### config.mk
export PLATFORM = asap7
export DESIGN_NAME = serial_debug_mc
export DESIGN_NICKNAME = d
export VERILOG_FILES = /design/src/rtl/serial_debug_mc.sv
export SDC_FILE = /design/constraint.sdc
export NUM_CORES = 2
export LEC_CHECK = 0
export BUFFER_PORTS_ARGS = -buffer_cell BUFx2_ASAP7_75t_R
export CAP_MARGIN = 10
export CORE_AREA = 3 3 53.5 58.7
export CORNER = TC
export DETAILED_ROUTE_END_ITERATION = 8
export DIE_AREA = 0 0 56.5 61.7
export PLACE_DENSITY = 0.54
export SYNTH_ARGS = -nofsm -noshare
export SYNTH_HDL_FRONTEND = slang
export SYNTH_SLANG_ARGS = --single-unit
### constraint.sdc
# times in ps, capacitances in fF
create_clock -name clk -period 445 [get_ports clk]
set_clock_uncertainty 20 [all_clocks]
set_input_delay 89 -clock clk [delete_from_list [all_inputs] [get_ports clk]]
set_output_delay 89 -clock clk [all_outputs]
set_load 3 [all_outputs]
### src/rtl/serial_debug_mc.sv
// serial_debug_mc: store-and-forward node on the serial debug ring with CHANNELS probe/control registers.
// Latency: a frame is decoded the cycle after its last bit is sampled; retransmission starts the next cycle.
// Backpressure: none on the link; a frame completing while tx is busy is dropped (SERIAL_DEBUG_MC_STATUS_EN adds status counters).
module serial_debug_mc #(
    parameter int BITS     = 128,
    parameter int CHANNELS = 4
) (
    input  logic                       clk,
    input  logic                       rst_n,
    input  logic [7:0]                 prescaler,
    input  logic                       rx_data,
    input  logic                       rx_clk,
    output logic                       tx_data,
    output logic                       tx_clk,
    input  logic [BITS-1:0]            identity,
    input  logic [CHANNELS*BITS-1:0]   debug_outgoing_data,
    output logic [CHANNELS*BITS-1:0]   debug_incoming_data,
    output logic [CHANNELS-1:0]        debug_incoming_tgl,
    output logic [14:0]                node_address,
    output logic                       address_valid
);
    localparam int         F   = BITS + 24;
    localparam int         CW  = $clog2(F + 1);
    localparam logic [7:0] NCH = 8'(CHANNELS);

    typedef enum logic [1:0] {TX_IDLE, TX_LOW, TX_HIGH} tx_state_t;

    // Receive side
    logic            rxc_m, rxc_s, rxc_p, rxd_m, rxd_s;
    logic            rx_rise;
    logic [F-1:0]    rx_sh;
    logic [CW-1:0]   rx_cnt;
    logic [14:0]     idle_cnt;
    logic [14:0]     idle_lim;
    logic            dec_vld;

    // Decode
    logic            hdr_w;
    logic [14:0]     hdr_addr;
    logic [7:0]      hdr_sel;
    logic [BITS-1:0] rx_pay;
    logic [BITS-1:0] tx_pay;
    logic [BITS-1:0] chan_rd;
    logic            is_enum, hit, sel_ok, do_enum, do_write;
    logic [F-1:0]    dec_frame;

    // Transmit side
    tx_state_t       tx_state, tx_state_nx;
    logic [F-1:0]    tx_sh;
    logic [7:0]      tx_pre;
    logic [7:0]      ph_cnt;
    logic [CW-1:0]   tx_left;
    logic            phase_end, last_bit, tx_finish, bit_next, tx_free, tx_load;

`ifdef SERIAL_DEBUG_MC_STATUS_EN
    logic [7:0]      drop_count;
    logic [15:0]     write_count;
`endif

    assign rx_rise  = rxc_s & ~rxc_p;
    // Timeout after 64 link half-bits without a clock edge
    assign idle_lim = {1'b0, prescaler, 6'b0} + 15'd64;

    // Synchronise the upstream link, shift in bits and discard stalled partial frames
    always_ff @(posedge clk or negedge rst_n) begin
        if (!rst_n) begin
            rxc_m    <= 1'b0;
            rxc_s    <= 1'b0;
            rxc_p    <= 1'b0;
            rxd_m    <= 1'b0;
            rxd_s    <= 1'b0;
            rx_sh    <= '0;
            rx_cnt   <= '0;
            idle_cnt <= '0;
            dec_vld  <= 1'b0;
        end else begin
            rxc_m   <= rx_clk;
            rxc_s   <= rxc_m;
            rxc_p   <= rxc_s;
            rxd_m   <= rx_data;
            rxd_s   <= rxd_m;
            dec_vld <= 1'b0;
            if (rx_rise) begin
                rx_sh    <= {rx_sh[F-2:0], rxd_s};
                idle_cnt <= '0;
                if (rx_cnt == CW'(F - 1)) begin
                    rx_cnt  <= '0;
                    dec_vld <= 1'b1;
                end else begin
                    rx_cnt <= rx_cnt + CW'(1);
                end
            end else if (rx_cnt != '0) begin
                if (idle_cnt == idle_lim - 15'd1) begin
                    rx_cnt   <= '0;
                    idle_cnt <= '0;
                end else begin
                    idle_cnt <= idle_cnt + 15'd1;
                end
            end
        end
    end

    // Decode the received frame and build the frame to forward
    always_comb begin
        hdr_w    = rx_sh[0];
        hdr_addr = rx_sh[15:1];
        hdr_sel  = rx_sh[23:16];
        rx_pay   = rx_sh[F-1:24];
        chan_rd  = '0;
        for (int k = 0; k < CHANNELS; k++) begin
            if (hdr_sel == 8'(k + 1)) begin
                chan_rd = debug_outgoing_data[k*BITS +: BITS];
            end
        end
        is_enum  = (hdr_addr == 15'h7FFF);
        hit      = address_valid && (hdr_addr == node_address);
        sel_ok   = (hdr_sel != 8'd0) && (hdr_sel <= NCH);
        do_enum  = dec_vld && is_enum && (rx_pay[14:0] != 15'h7FFF);
        do_write = dec_vld && hdr_w && hit && sel_ok;
        tx_pay   = rx_pay;
        if (is_enum) begin
            tx_pay[14:0] = rx_pay[14:0] + 15'd1;
        end else if (hit && !hdr_w) begin
            if (hdr_sel == 8'h00) begin
                tx_pay = identity;
            end else if (sel_ok) begin
                tx_pay = chan_rd;
            end
`ifdef SERIAL_DEBUG_MC_STATUS_EN
            else if (hdr_sel == 8'hFE) begin
                tx_pay       = '0;
                tx_pay[31:0] = {NCH, drop_count, write_count};
            end
`endif
        end
        dec_frame = {tx_pay, rx_sh[23:0]};
    end

    // Tx bit sequencer: next state and load/finish decisions
    always_comb begin
        phase_end   = (ph_cnt == tx_pre);
        last_bit    = (tx_left == '0);
        tx_finish   = (tx_state == TX_HIGH) && phase_end && last_bit;
        bit_next    = (tx_state == TX_HIGH) && phase_end && !last_bit;
        // A finishing transmitter can accept the new frame in the same cycle
        tx_free     = (tx_state == TX_IDLE) || tx_finish;
        tx_load     = dec_vld && tx_free;
        tx_state_nx = tx_state;
        case (tx_state)
            TX_IDLE: tx_state_nx = TX_IDLE;
            TX_LOW:  if (phase_end) tx_state_nx = TX_HIGH;
            TX_HIGH: if (phase_end) tx_state_nx = last_bit ? TX_IDLE : TX_LOW;
            default: tx_state_nx = TX_IDLE;
        endcase
        if (tx_load) tx_state_nx = TX_LOW;
    end

    // Tx state register, shift register and registered link outputs
    always_ff @(posedge clk or negedge rst_n) begin
        if (!rst_n) begin
            tx_state <= TX_IDLE;
            tx_clk   <= 1'b0;
            tx_data  <= 1'b0;
            tx_sh    <= '0;
            tx_pre   <= '0;
            ph_cnt   <= '0;
            tx_left  <= '0;
        end else begin
            tx_state <= tx_state_nx;
            tx_clk   <= (tx_state_nx == TX_HIGH);
            if (tx_load) begin
                tx_data <= dec_frame[F-1];
                tx_sh   <= {dec_frame[F-2:0], 1'b0};
                tx_left <= CW'(F - 1);
                tx_pre  <= prescaler;
                ph_cnt  <= '0;
            end else if (bit_next) begin
                tx_data <= tx_sh[F-1];
                tx_sh   <= {tx_sh[F-2:0], 1'b0};
                tx_left <= tx_left - CW'(1);
                tx_pre  <= prescaler;
                ph_cnt  <= '0;
            end else if (tx_finish) begin
                tx_data <= 1'b0;
                ph_cnt  <= '0;
            end else if (tx_state != TX_IDLE) begin
                ph_cnt <= phase_end ? 8'd0 : ph_cnt + 8'd1;
            end
        end
    end

    // Address claim and channel register writes take effect in the decode cycle
    always_ff @(posedge clk or negedge rst_n) begin
        if (!rst_n) begin
            node_address        <= '0;
            address_valid       <= 1'b0;
            debug_incoming_data <= '0;
            debug_incoming_tgl  <= '0;
        end else begin
            if (do_enum) begin
                node_address  <= rx_pay[14:0];
                address_valid <= 1'b1;
            end
            for (int k = 0; k < CHANNELS; k++) begin
                if (do_write && (hdr_sel == 8'(k + 1))) begin
                    debug_incoming_data[k*BITS +: BITS] <= rx_pay;
                    debug_incoming_tgl[k]               <= ~debug_incoming_tgl[k];
                end
            end
        end
    end

`ifdef SERIAL_DEBUG_MC_STATUS_EN
    // Status counters: saturating drops, wrapping accepted writes
    always_ff @(posedge clk or negedge rst_n) begin
        if (!rst_n) begin
            drop_count  <= '0;
            write_count <= '0;
        end else begin
            if (dec_vld && !tx_free && (drop_count != 8'hFF)) drop_count <= drop_count + 8'd1;
            if (do_write) write_count <= write_count + 16'd1;
        end
    end
`endif

endmodule

==> metrics.md <==
| Metric | Value |
|---|---|
| Vias post-DR | `60883` |
| CTS tree | `built` |
| Drt first pass iters | `6` |
| First-pass GRT wire length | `~44000 µm` |
| CP most frequent cell | `OR3x1` |
| Post-synth top area cell | `DFFASRHQNx1` |
| Critical-path cell list | `NAND3x1 > NAND3x2 > OR3x1 > OR4x2 > BUFx6f > BUFx12f > OR3x1 > OA21x2` |
| Vias in the first global route | `50600` |
| CP peak stage delay | `just over 80 ps` |
| Worst-path clk slew | `20 ps` |
| FILL cells | `13073` |
| CTS max path bufs | `3` |
| Floorplan row count | `205` |
| Number of buffers created by CTS | `54` |
| R2R cell count | `8` |
| Setup TNS | `-6.28 ps` |
| Leakage | `800 nW` |
| Share of post-route cells with drive strength above 1 | `0.425` |
| Outcome | `finished, violations left` |
| Crit path max-delay family | `simple AND/OR/NAND/NOR gates` |
| Worst-Margin Slew | `287 ps` |
| NumNets Final | `7562` |
| Post-Route Utilization | `0.316` |
| Pwr Density | `5650 nW/µm²` |
| Die H | `~60 µm` |
| Area grow syn2layout | `26.9%` |
| Netlist area before placement | `696 µm²` |
| CTS sink count | `891` |
| Hold_sp | `identity[113]` |
| Critical path origin | `rx_sh[17]` |
| Setup-failing EPs final | `7` |
| FF-to-FF End | `debug_incoming_data[492]` |
| # diodes | `0` |
| CP Class | `register to register` |
| Detail Placement HPWL | `approximately 27000 µm` |
| Hold Path Sink | `tx_sh[138]` |
| First DRT Iteration DRCs | `1474` |
| Insertion delay to the later sink of the worst-skew pair | `a little over 100 ps` |
| Pwr Total | `4.99 mW` |
| Worst hold stages | `3` |
| Hold Crit Class | `primary input to register` |
| Die width | `roughly 57 µm` |
| Port Buffers | `1185` |
| #FFs+latches synth | `around 890` |
| GR Util All Layers | `0.111` |
| WL per Instance | `4.49 µm` |
| Post-synthesis sequential area ratio | `0.485` |
| Max-Cap Viols | `0` |
| Unrepaired setup endpoints after global routing | `true` |
| Post-synth top area share | `0.485` |
| Clk root buf | `BUFx16f` |
| Core Region | `2790 µm²` |
| Final Cycle Share | `1.01` |
| FF-to-FF Start | `rx_sh[17]` |
| Worst setup margin | `-2.66 ps` |
| Synth unique cells | `36` |
| CP max-delay cell | `DFFASRHQNx1` |
| Largest cells by area after synthesis | `DFFASRHQNx1, OA21x2, INVx1` |
| Final Hold Viols | `0` |
| Dpl cell area | `845 µm²` |
| Failing checks | `setup timing` |
| IO Count | `roughly 1200` |
| Post-layout minimum cycle time | `~450 ps` |
| Initial Util | `0.249` |
| WL final | `between 30000 and 40000 µm` |
| DR vias/cell | `around 8.0` |
| Area of the die | `3490 µm²` |
| FMAX | `around 2.2 GHz` |
| Crit-path max FO | `51` |
| Crit end category | `register` |
| Crit path DAT | `521 ps` |
| Largest net degree at the start of global routing | `around 110` |
| H-tree levels | `2` |
| Peak supply drop | `3700 µV` |
| DRC | `0` |
| Buffers & Inverters on Critical Path | `2` |
| Worst EP required | `518 ps` |
| Slew Viols, Final | `0` |
| DRT antenna net count | `0` |
| Mapped Cells | `4812` |
| Final GP Congestion | `0.624` |
| Avg Inst Size Synth | `0.145 µm²` |
| Pre-CTS WS | `-14.0 ps` |
| Ys Warns | `1` |
| Relative slew slack | `0.103` |
| Startpoint types | `register` |
| Final Cell Area | `883 µm²` |
| Reg2Reg Setup Slack | `-3 ps` |
| Global route total overflow | `0` |
per-layer routing:
layer / track usage / vias to the layer above / routed length [µm]
M7: 0 / - / 0
M6: 0 / 2 / 0
M5: 0.0284 / 6 / 1460
M4: 0.0810 / 718 / 6000
M3: 0.202 / 5143 / 14600
M2: 0.235 / 35340 / 11900
M1: - / 19674 / -
flip-flops by register name (all words and copies together), names as in the netlist, 4 cells and up:
name / count
idle_cnt: 15
rx_sh: 152
debug_incoming_tgl: 4
node_address: 15
tx_pre: 8
tx_left: 8
debug_incoming_data: 512
tx_sh: 151
ph_cnt: 8
rx_cnt: 8
synth_stat cells:
master       count
DFFASRHQNx1    891
OA21x2         743
INVx1          680
BUFx2          390
NAND2x1        311
AO21x1         306
OR3x1          299
AND2x2         197
OA211x2        136
AOI22x1        128
AOI21x1        124
OA22x2         107
AO221x1        105
OAI21x1         68
AND3x1          54
AO22x1          44
XNOR2x2         38
OAI22x1         33
BUFx3           23
NOR2x1          21
OR2x2           19
OR4x1           19
AND4x1          18
AO222x2          9
AO32x1           9
BUFx6f           8
XOR2x2           8
OR5x1            6
AND5x1           4
AOI211x1         4
NOR3x1           4
NAND3x1          2
AND5x2           1
NAND3x2          1
OA33x2           1
TIEHIx1          1
how the worst max path moves through the flow:
stage,to,depth (start not counted)
after floorplan,debug_incoming_data[323],9
after global placement,debug_incoming_tgl[3],8
after detailed placement,debug_incoming_tgl[3],8
after CTS,debug_incoming_data[88],9
after global routing,debug_incoming_data[5],9
final,debug_incoming_data[492],8
cell families (layout without fill, tap and decap cells):
logic type             after synthesis  in the layout  share of synthesized area
AO/OA/AOI/OAI                     1817           1817                      0.294
XOR/XNOR                            46             46                     0.0106
buffers and inverters             1101           2353                     0.0881
flip-flops                         891            891                      0.485
other                                1            891                  0.0000628
AND/OR/NAND/NOR                    956            956                      0.123
final cells by class:
| type | instances | area (µm²) | area share |
|---|---|---|---|
| flip-flops and latches | 891 | 338 | 0.382 |
| well taps | 617 | 18.0 | 0.0204 |
| inverters | 680 | 29.9 | 0.0339 |
| tie cells | 891 | 39.0 | 0.0441 |
| repair buffers | 1573 | 131 | 0.149 |
| multi-input cells | 2819 | 298 | 0.337 |
| clock inverters | 20 | 2.86 | 0.00324 |
| clock buffers | 80 | 26.9 | 0.0305 |
cells in the final DEF (no fill, tap or decap), types with 17 or more instances in the layout:
| master | instances |
|---|---|
| AND2x2 | 197 |
| AND3x1 | 52 |
| AND4x1 | 17 |
| AO21x1 | 300 |
| AO221x1 | 105 |
| AO22x1 | 44 |
| AOI21x1 | 124 |
| AOI22x1 | 128 |
| BUFx10 | 17 |
| BUFx2 | 1244 |
| BUFx24 | 51 |
| BUFx3 | 179 |
| BUFx6f | 119 |
| DFFASRHQNx1 | 891 |
| INVx1 | 675 |
| NAND2x1 | 309 |
| NOR2x1 | 19 |
| OA211x2 | 136 |
| OA21x2 | 743 |
| OA22x2 | 107 |
| OAI21x1 | 68 |
| OAI22x1 | 33 |
| OR2x2 | 19 |
| OR3x1 | 299 |
| OR4x1 | 18 |
| TIEHIx1 | 891 |
| XNOR2x2 | 38 |
through the flow:
step | cells | hold WS, ps
5_1_grt | 7571 | 9.64
2_1_floorplan | 5702 | 26.6
3_5_place_dp | 7398 | 27.2
4_1_cts | 7549 | 0.0548
3_3_place_gp | 7398 | 26.8
6_report | 7571 | 20.5
tightest hold or removal path: cells and delay by family:
kind                   cells  cell delay (ps)
buffers and inverters      1               15
AO/OA/AOI/OAI              2               53
what timing repair did:
action	in CTS	in global routing
pin swaps	1	12
hold buffers	50	0
setup endpoints to repair	209	349
setup buffers	1	18
cloned	0	4
resized for setup	17	43
endpoints found under the hold margin	62	0
power breakdown:
| part | total (mW) | internal [mW] | switching, mW |
|---|---|---|---|
| clock | 2.31 | 1.36 | 0.941 |
| combinational | 0.957 | 0.385 | 0.571 |
| sequential | 1.73 | 1.59 | 0.135 |
| total | 4.99 | 3.34 | 1.65 |
No activity file was read; power rests on OpenSTA's default activity.
